==> src/rtl/fetch_sequencer.sv <==
// Instruction-fetch control FSM for JZJCoreF: arbitrates the shared memory port between
// instruction fetches and load/store accesses, with halt/resume, a memory watchdog and stall counting.
package fetch_sequencer_pkg;
    typedef enum logic {
        CURRENT_PC = 1'b0,
        NEXT_PC    = 1'b1
    } InstructionAddressSource_t;

    typedef enum logic [2:0] {
        S_FETCH_CURRENT = 3'd0,
        S_EXECUTE       = 3'd1,
        S_DATA_ACCESS   = 3'd2,
        S_FETCH_NEXT    = 3'd3,
        S_HALTED        = 3'd4
    } fetch_state_t;
endpackage

module fetch_sequencer
    import fetch_sequencer_pkg::*;
#(
    parameter int TIMEOUT_CYCLES    = 1024,
    parameter int STALL_COUNT_WIDTH = 16
) (
    input  logic                          clock,
    input  logic                          reset,
    input  logic                          memAck,
    input  logic                          dataAccessRequest,
    input  logic                          haltRequest,
    input  logic                          resume,
    output InstructionAddressSource_t     instructionAddressSource,
    output logic                          memRequest,
    output logic                          memSelectData,
    output logic                          pcWriteEnable,
    output logic                          irWriteEnable,
    output logic                          dataAccessComplete,
    output logic                          halted,
    output logic                          busError,
    output logic [STALL_COUNT_WIDTH-1:0]  stallCount,
    output fetch_state_t                  debug_state
);
    localparam int WAIT_W = $clog2(TIMEOUT_CYCLES);
    localparam logic [WAIT_W-1:0] WAIT_LAST = WAIT_W'(TIMEOUT_CYCLES - 1);
    localparam logic [STALL_COUNT_WIDTH-1:0] STALL_MAX = '1;

    fetch_state_t                 state_q, state_d;
    logic [WAIT_W-1:0]            wait_q, wait_d;
    logic                         bus_error_q, bus_error_d;
    logic [STALL_COUNT_WIDTH-1:0] stall_q, stall_d;

    logic                      req_raw, sel_raw, halt_raw;
    logic                      pc_we_raw, ir_we_raw, dac_raw;
    InstructionAddressSource_t src_raw;
    logic                      stalled, timeout;

    always_ff @(posedge clock or negedge reset) begin
        if (!reset) begin
            state_q     <= S_FETCH_CURRENT;
            wait_q      <= '0;
            bus_error_q <= 1'b0;
            stall_q     <= '0;
        end else begin
            state_q     <= state_d;
            wait_q      <= wait_d;
            bus_error_q <= bus_error_d;
            stall_q     <= stall_d;
        end
    end

    always_comb begin
        state_d     = state_q;
        bus_error_d = bus_error_q;
        req_raw     = 1'b0;
        sel_raw     = 1'b0;
        halt_raw    = 1'b0;
        pc_we_raw   = 1'b0;
        ir_we_raw   = 1'b0;
        dac_raw     = 1'b0;
        src_raw     = CURRENT_PC;

        // Request states share the timeout test; an ack on the last allowed cycle wins.
        case (state_q)
            S_FETCH_CURRENT: begin
                req_raw = 1'b1;
                src_raw = CURRENT_PC;
            end
            S_EXECUTE: begin
                src_raw = NEXT_PC;
                if (haltRequest)            state_d = S_HALTED;
                else if (dataAccessRequest) state_d = S_DATA_ACCESS;
                else                        state_d = S_FETCH_NEXT;
            end
            S_DATA_ACCESS: begin
                req_raw = 1'b1;
                sel_raw = 1'b1;
                src_raw = NEXT_PC;
            end
            S_FETCH_NEXT: begin
                req_raw = 1'b1;
                src_raw = NEXT_PC;
            end
            S_HALTED: begin
                halt_raw = 1'b1;
                if (resume && !bus_error_q) state_d = S_FETCH_CURRENT;
            end
            default: state_d = S_FETCH_CURRENT;
        endcase

        stalled = req_raw && !memAck;
        timeout = stalled && (wait_q == WAIT_LAST);

        if (req_raw && memAck) begin
            case (state_q)
                S_FETCH_CURRENT: begin
                    ir_we_raw = 1'b1;
                    state_d   = S_EXECUTE;
                end
                S_DATA_ACCESS: begin
                    dac_raw = 1'b1;
                    state_d = S_FETCH_NEXT;
                end
                S_FETCH_NEXT: begin
                    pc_we_raw = 1'b1;
                    ir_we_raw = 1'b1;
                    state_d   = S_EXECUTE;
                end
                default: ;
            endcase
        end else if (timeout) begin
            state_d     = S_HALTED;
            bus_error_d = 1'b1;
        end

        stall_d = stall_q;
        if (stalled && stall_q != STALL_MAX) stall_d = stall_q + 1'b1;

        wait_d = '0;
        if (stalled && state_d == state_q) wait_d = wait_q + 1'b1;
    end

    // Everything is forced idle while reset is held, even though the state reads FETCH_CURRENT.
    assign memRequest               = reset & req_raw;
    assign memSelectData            = reset & sel_raw;
    assign pcWriteEnable            = reset & pc_we_raw;
    assign irWriteEnable            = reset & ir_we_raw;
    assign dataAccessComplete       = reset & dac_raw;
    assign halted                   = reset & halt_raw;
    assign busError                 = reset & bus_error_q;
    assign stallCount               = reset ? stall_q : '0;
    assign instructionAddressSource = reset ? src_raw : CURRENT_PC;
    assign debug_state              = state_q;
endmodule

==> config.mk <==
export PLATFORM = ihp-sg13g2
export DESIGN_NAME = fetch_sequencer
export DESIGN_NICKNAME = d
export VERILOG_FILES = /design/src/rtl/fetch_sequencer.sv
export SDC_FILE = /design/constraint.sdc
export NUM_CORES = 1
export LEC_CHECK = 0
export BUFFER_PORTS_ARGS = -buffer_cell sg13g2_buf_2
export CAP_MARGIN = 15
export CORE_MARGIN = 20
export CORE_UTILIZATION = 60
export CTS_CLUSTER_SIZE = 7
export DETAILED_ROUTE_END_ITERATION = 6
export PLACE_DENSITY = 0.89
export SLEW_MARGIN = 20
export SYNTH_ARGS = -nofsm -noshare
export SYNTH_HDL_FRONTEND = slang
export SYNTH_SLANG_ARGS = --single-unit
==> constraint.sdc <==
create_clock -name clock -period 2.2 [get_ports clock]
set_clock_uncertainty 0.15 [all_clocks]
set_input_delay 0.11 -clock clock [delete_from_list [all_inputs] [get_ports clock]]
set_output_delay 0.11 -clock clock [all_outputs]
set_load 0.005 [all_outputs]
Word-level counts from Yosys, hierarchy flattened --
Cells that the tools add are included.
Operators by class: add/sub/neg operators 2, eq/ne operators 7, muxes and demuxes 19, bitwise logic cells 8, reductions and logical operators 13
Operators with widths (count):
- adder 16 x 1 -> 16 bit, second input constant | 1
- two-way mux 16 bit | 1
- != test 16 bit, second input constant | 1
- two-way mux 3 bit | 4
- two-way mux 1 bit | 11
- adder 10 x 1 -> 10 bit, second input constant | 1
- equality test 10 bit, second input constant | 1
- two-way mux 10 bit | 1
- one-hot mux 3 bit (3 select lines) | 1
- AND 1 bit | 7
- equality test 3 x 2 -> 1 bit, second input constant | 2
- logical AND 1 bit | 6
- one-hot mux 3 bit (2 select lines) | 1
- OR reduction 3 bit | 2
- equality test 3 x 1 -> 1 bit, second input constant | 1
- equality test 3 bit | 1
- equality test 3 bit, second input constant | 1
- zero test 3 bit | 1
- zero test 1 bit | 2
- AND reduction 2 bit | 1
- OR reduction 2 bit | 1
- inverter 1 bit | 1
Word-level totals: flip-flop bits (word level) 30, bits of input ports 6, output and inout port bits 27, word-level logic and storage cells 53

Depth between registers and ports, before layout --
Gate-level depths: netlist of run 1.
depth in word-level cells 10, gate-level depth with buffers 6, depth with buffers taken out 4

Worst setup path after synthesis of run 1 --
OpenSTA, ideal clock, no wires.
path type register to register, from reg state_q[2], in the netlist debug_state[2], to reg stall_q[10], library setup time 0.123 ns, data arrival time 0.960 ns, required time 1.927 ns, setup slack 0.967 ns, cell stages (with the launch flop) 7, buffers on the path 2, period minus slack after synthesis 1.233 ns, path through dfrbpq_1 or2_1 buf_4 or4_1 buf_2 nor4_2 xor2_1
On the way: longest elaborated chain between the ends 5, elaborated cells on any way between the ends 7, classes of those cells eq/ne (2); mux (1); reduce/logical (4)
Ends and longest elaborated chain:
- from (decl) | RTL line 45 | fetch_state_t state_q, state_d;
- from (signal assigned) | RTL line 62 | state_q <= state_d;
- equality test 3 x 2 -> 1 bit or zero test 3 bit (tied branches) | RTL line 81 | case (state_q)
- OR reduction 3 bit (no source line) *
- two-way mux 1 bit * | RTL line 81
- logical AND 1 bit * | RTL line 108 | stalled = req_raw && !memAck;
- logical AND 1 bit * | RTL line 134 | if (stalled && stall_q != STALL_MAX) stall_d = stall_q + 1'b1;
- to (signal assigned) | RTL line 65 | stall_q <= stall_d;
- to (decl) | RTL line 48 | logic [STALL_COUNT_WIDTH-1:0] stall_q, stall_d;
Mark *: on every way between the ends. The rest lies on a longest branch, timed or not. A chain may end at the register's enable or synchronous reset.

Final worst setup path of run 1 --
from in reset, to out stallCount[14]
On the way: longest elaborated chain between the ends 1
Ends and longest elaborated chain:
- from (decl) | RTL line 25 | input logic reset,
- two-way mux 16 bit | RTL line 148 | assign stallCount = reset ? stall_q : '0;
- to (decl) | RTL line 38 | output logic [STALL_COUNT_WIDTH-1:0] stallCount,
Every way passes these cells.

==> results.json, run 1 <==
{
  "status": "complete, no violations",
  "worstPathCellList": "dlygate4sd3_1 > buf_2 > buf_1 > buf_1 > buf_1 > and2_1 > buf_2",
  "comb_power_share_pct": 24.0,
  "p_int_w": 0.001241,
  "worstPathRequired_ns": 1.94,
  "gr-total-overflow": 0,
  "crit_arrival_ns": 1.34,
  "dp_slack_ns": 0.8735,
  "synth.top_cell.area_share_pct": 50.25,
  "pwr-share-clk_pct": 16.9,
  "synth_cells": 176,
  "row_count": 17,
  "root_buffer": "buf_4",
  "grt_max_degree": 9,
  "initial_core_util_pct": 65.40,
  "die_w_um": 109.8,
  "ys_top_cells_by_area": "dfrbpq_1 50%, and2_1 6.8%, nor2_1 6.0%",
  "nFillCells": 192,
  "clock-sinks": 30,
  "track_usage_pct": 6.397,
  "die-area_um2": 12060,
  "grt_pass1_wl_um": 8481,
  "yosysWarnings": 1,
  "pwr-share-seq_pct": 59.1,
  "gp_congestion": 0.5359,
  "power_density_nw_per_um2": 489.2,
  "antenna_found_initial": 0,
  "grt_pass1_vias": 1306,
  "critical_path_class": "in -> out",
  "final-seq-area_um2": 1470,
  "netlist_area_um2": 2925,
  "startpoint_type": "input pin",
  "tightest_slew_ns": 0.2829,
  "cts_buffers": 9,
  "maxSlewViolCount": 0,
  "yosysTopAreaCell": "dfrbpq_1",
  "syn_avg_cell_area_um2": 16.62,
  "crit_path_end_kind": "output pin",
  "htree_levels": 3,
  "wl_per_cell_um": 23.92,
  "max-vdd-ir-drop_mv": 4.324,
  "core_area_um2": 4473,
  "ys_ff_latch": 30,
  "multiInputGateArea_um2": 1357,
  "setup_tns_ns": 0,
  "route.metal3.wl_um": 2435,
  "max_freq_mhz": 624.4,
  "post-dp-hpwl_um": 4124,
  "metal2_length_um": 2901,
  "insertion_delay_ns": 0.21,
  "wl_metal4_um": 109,
  "setup_viol": 0,
  "ctsLongestPathBuffers": 2,
  "rsz0062_at_grt": "false",
  "first_pass_iters": 4,
  "viasPerCell": 6.254,
  "hold_path.class": "in -> reg",
  "cts_tree": "built",
  "swShare_pct": 26.05,
  "drtAntennaViolNets": 0,
  "r2r_slack_ns": 0.63,
  "drc": 0,
  "p_sw_w": 0.0004372,
  "cpMaxStageDelayCell": "dlygate4sd3_1",
  "final_layout_size_suffix_gt1_share_pct": 21.05,
  "num_vias": 1426,
  "yosysSeqAreaShare_pct": 50.25,
  "totalWireLength_um": 5453,
  "path_max_fanout": 8,
  "period_needed_ns": 1.602,
  "clkTransAtPathRegs_ns": 0.03,
  "taps": 0,
  "drv_cap": 0,
  "dieHeight_um": 109.8,
  "timing.final.ws_setup_ns": 0.5984,
  "drt-initial-drc-count": 65,
  "fin_nets": 234,
  "relSlewSlack_pct": 88.72,
  "cellLeakagePower_nw": 86.05,
  "pin_count": 33,
  "path_common_cell": "buf_1",
  "drv_fanout": 0,
  "syn-num-nets": 182,
  "area_growth_pct": 17.31,
  "period_share_pct": 72.80,
  "final-hold-violation-count": 0,
  "diodes": 0,
  "slowest_delay_ns": 0.35,
  "io_buffers": 32,
  "yosys.cell_types.count": 29
}
-- power by group through the flow --
stage | Combinational, W | Clock [W] | Sequential (W)
after floorplan | 0.000238 | 0 | 0.000983
after global placement | 0.000363 | 0 | 0.000988
after detailed placement | 0.000382 | 0 | 0.000996
after CTS | 0.000403 | 0.000287 | 0.000991
after global routing | 0.000444 | 0.000310 | 0.00100
final | 0.000403 | 0.000283 | 0.000993
-- repair_timing --
action,in CTS,in global routing
setup buffers,0,0
resized for setup,0,0
hold buffers,4,0
hold endpoints to repair,4,0
-- worst max-delay path: cells and delay by family --
family | cells | cell delay [ns]
AND/OR/NAND/NOR | 1 | 0.13
buffers and inverters | 6 | 1.10
-- state kept, by name, indices dropped and copies added (netlist names) --
register and flops:
bus_error_q 1, debug_state 3, stall_q 16, wait_q 10
-- placed cells by master (no fill, tap or decap), drive strengths merged, types with 4 or more instances in the layout --
cell type,instances
buf,52
dfrbpq,30
nor2,24
and2,22
nand4,10
a21oi,10
nand2,10
xor2,10
nor3,10
inv,7
nand3,6
xnor2,6
or2,5
o21ai,5
nand2b,4
dlygate4sd3,4
nor2b,4
-- worst paths after layout --
path,startpoint,to,cells past startpoint
worst max-delay path,reset,stallCount[14],7
worst min-delay path,memAck,debug_state[0],5
worst max register to register,wait_q[2],debug_state[1],5
worst min register to register,stall_q[10],stall_q[10],1
max in group asynchronous,reset,wait_q[8],5
min in group asynchronous,reset,stall_q[8],2
-- cell families after synthesis --
kind of cell / count (synthesis) / share of synthesized area (%)
AND/OR/NAND/NOR: 101 / 32.38
flip-flops: 30 / 50.25
AO/OA/AOI/OAI: 17 / 5.458
XOR/XNOR: 16 / 7.941
buffers and inverters: 11 / 3.350
multiplexers: 1 / 0.6204
-- per-layer routing --
metal,track usage [%],share of wire [%]
Metal2,16.00,53
Metal3,10.31,45
Metal4,0,2.0
Metal5,0,0.13
-- cell usage after synthesis --
| master | instances |
|---|---|
| dfrbpq_1 | 30 |
| nor3_2 | 5 |
| inv_1 | 5 |
| o21ai_1 | 5 |
| a22oi_1 | 1 |
| or4_1 | 1 |
| nand4_1 | 10 |
| a21o_1 | 1 |
| nor2b_1 | 3 |
| mux2_1 | 1 |
| buf_8 | 1 |
| and4_1 | 1 |
| buf_4 | 1 |
| nor4_2 | 1 |
| buf_2 | 2 |
| nor2_1 | 24 |
| xnor2_1 | 6 |
| nor2b_2 | 1 |
| nand3_1 | 6 |
| a21oi_1 | 10 |
| or2_1 | 5 |
| xor2_1 | 10 |
| nor3_1 | 5 |
| buf_1 | 2 |
| nand3b_1 | 1 |
| nand2_1 | 10 |
| nand2b_1 | 4 |
| and2_1 | 22 |
| and3_1 | 2 |
-- cell type report --
| class | count | area share, % |
|---|---|---|
| inverters | 5 | 0.7932 |
| repair buffers | 47 | 12.69 |
| multi-input cells | 135 | 39.56 |
| clock inverters | 2 | 0.3173 |
| flip-flops and latches | 30 | 42.83 |
| clock buffers | 9 | 3.808 |
-- per-stage QoR --
step                cells  instance area [µm²]  hold slack, ns  total power, W  utilization (%)
finish                228                 3431         0.03420        0.001678            76.71
global route          228                 3431         0.05044        0.001757            76.71
CTS                   228                 3431         0.02637        0.001681            76.71
detailed placement    213                 3224          0.1375        0.001378            72.09
global placement      213                 3224          0.1338        0.001351            72.09
floorplan             176                 2925         0.05701        0.001221                -
Power figures use the tool's default switching activity.
==> inputs of run 2 (changes only) <==
- CORE_UTILIZATION: 60 -> 55
- PLACE_DENSITY: 0.89 -> 0.83
- clock period: 2.2 -> 1.6 ns (I/O delays scaled with it)
==> results.json, run 2 (synthesis gave the netlist of run 1 again) <==
{
  "status": "complete, no violations",
  "critical_path_class": "reg -> reg",
  "startpoint_type": "flip-flop",
  "regMostFlops": "stall_q",
  "totalWireLength_um": 5307,
  "final_cell_mix": "33 x buf_2, 28 x dfrbpq_1, 24 x nor2_1, 22 x and2_1, 16 x buf_1",
  "gp_congestion": 0.4900,
  "rr_startpoint": "wait_q[0]",
  "max_freq_mhz": 646.6,
  "viasPerCell": 5.855,
  "dieHeight_um": 112.9,
  "crit_arrival_ns": 1.49,
  "placed_cells": 214,
  "clock-sinks": 30,
  "setup_viol": 0,
  "tightest_slew_ns": 0.2681,
  "largest_reg_flops": 16,
  "drv_fanout": 0,
  "period_needed_ns": 1.547,
  "startpoint": "wait_q[0]",
  "postPlaceCellArea_um2": 3233,
  "num_vias": 1370,
  "hold_path.class": "in -> reg",
  "power_density_nw_per_um2": 654.7,
  "max-vdd-ir-drop_mv": 3.661,
  "drc": 0,
  "cts_tree": "built",
  "final-hold-violation-count": 0,
  "period_share_pct": 96.66,
  "area_growth_pct": 19.04,
  "fin_nets": 240,
  "antenna_found_initial": 0,
  "stdcell_area_um2": 3482,
  "metal2_length_um": 2893,
  "taps": 0,
  "row_count": 18,
  "pin_count": 33,
  "clkTransAtPathRegs_ns": 0.03,
  "htree_levels": 3,
  "path_max_fanout": 7,
  "ctsLongestPathBuffers": 2,
  "worstHoldPathCells": 4,
  "cts_buffers": 9,
  "drv_cap": 0,
  "drtAntennaViolNets": 0,
  "root_buffer": "buf_4",
  "insertion_delay_ns": 0.21,
  "worstPathRequired_ns": 1.55,
  "grt_max_degree": 9,
  "topRoutingLayerUsed": "Metal4",
  "wl_per_cell_um": 22.68,
  "die-area_um2": 12750,
  "diodes": 0,
  "worstRegToRegCells": 5,
  "final_cells": 234,
  "power.total_w": 0.002280,
  "holdCritStartpoint": "haltRequest",
  "route.metal3.wl_um": 2311,
  "io_buffers": 32,
  "maxSlewViolCount": 0,
  "drt-initial-drc-count": 55,
  "first_pass_iters": 4,
  "cellLeakagePower_nw": 110.4,
  "gr-total-overflow": 0,
  "wl_metal4_um": 102,
  "setup_tns_ns": 0,
  "grt_pass1_vias": 1358,
  "core_area_um2": 4932,
  "post-dp-hpwl_um": 4009,
  "track_usage_pct": 6.111,
  "relSlewSlack_pct": 89.31,
  "grt_pass1_wl_um": 8416,
  "final_layout_size_suffix_gt1_share_pct": 22.22,
  "initial_core_util_pct": 59.31,
  "crit_path_end_kind": "flip-flop",
  "die_w_um": 112.9,
  "layout_commonest_cell": "buf_2"
}
==> run 2: changes by cell type in the layout (fill, tap and decap cells not counted) <==
| cell | change |
|---|---|
| dfrbpq_2 | +2 |
| dfrbpq_1 | -2 |
| and4_2 | +1 |
| buf_2 | +1 |
| and4_1 | -1 |
| buf_1 | +5 |
==> run 2: report_power, final <==
group	internal (W)	switching, W
sequential	0.00124	0.000119
clock	0.000209	0.000168
combinational	0.000259	0.000282
total	0.00171	0.000569
==> run 2: worst max-delay path: stages (launching register included) <==
cell and delay (ns):
dfrbpq_2 0.21, and4_2 0.24, nand4_1 0.17, nor3_2 0.19, o21ai_1 0.09, dlygate4sd3_1 0.38
==> run 2: final timing paths <==
check	endpoint	slack, ns
worst max-delay path	debug_state[1]	0.05
worst min-delay path	debug_state[2]	0.05
worst max register to register	debug_state[1]	0.05
worst min register to register	wait_q[0]	0.14
max in group asynchronous	debug_state[2]	0.91
min in group asynchronous	stall_q[12]	0.08
==> run 2: what timing repair did <==
action | 4_1_cts | 5_1_grt
hold buffers | 4 | 0
endpoints found under the hold margin | 2 | 0
gates resized for setup | 0 | 3
setup endpoints to repair | 0 | 1
setup buffers | 0 | 5
==> run 2: stage by stage <==
step	util [%]	setup WS [ns]	hold WS, ns
after floorplan	-	0.3672	0.02701
after global placement	65.56	0.3417	0.1328
after detailed placement	65.56	0.2956	0.1342
after CTS	69.76	0.02258	0.03232
after global routing	70.60	-0.01250	0.07960
final	70.60	0.05347	0.04779
==> run 2: layout make-up <==
cell class | count | area (µm²)
inverter | 5 | 27.22
multi-input combinational | 135 | 1359
fill | 233 | 1450
sequential | 30 | 1473
timing repair buffer | 53 | 480.8
clock buffer | 9 | 130.6
clock inverter | 2 | 10.89
==> run 2: routing by layer <==
layer / GRT usage (%) / vias to the layer above
Metal1: - / 731
Metal2: 16.14 / 621
Metal3: 9.195 / 18
Metal4: 0 / 0
Metal5: 0 / -
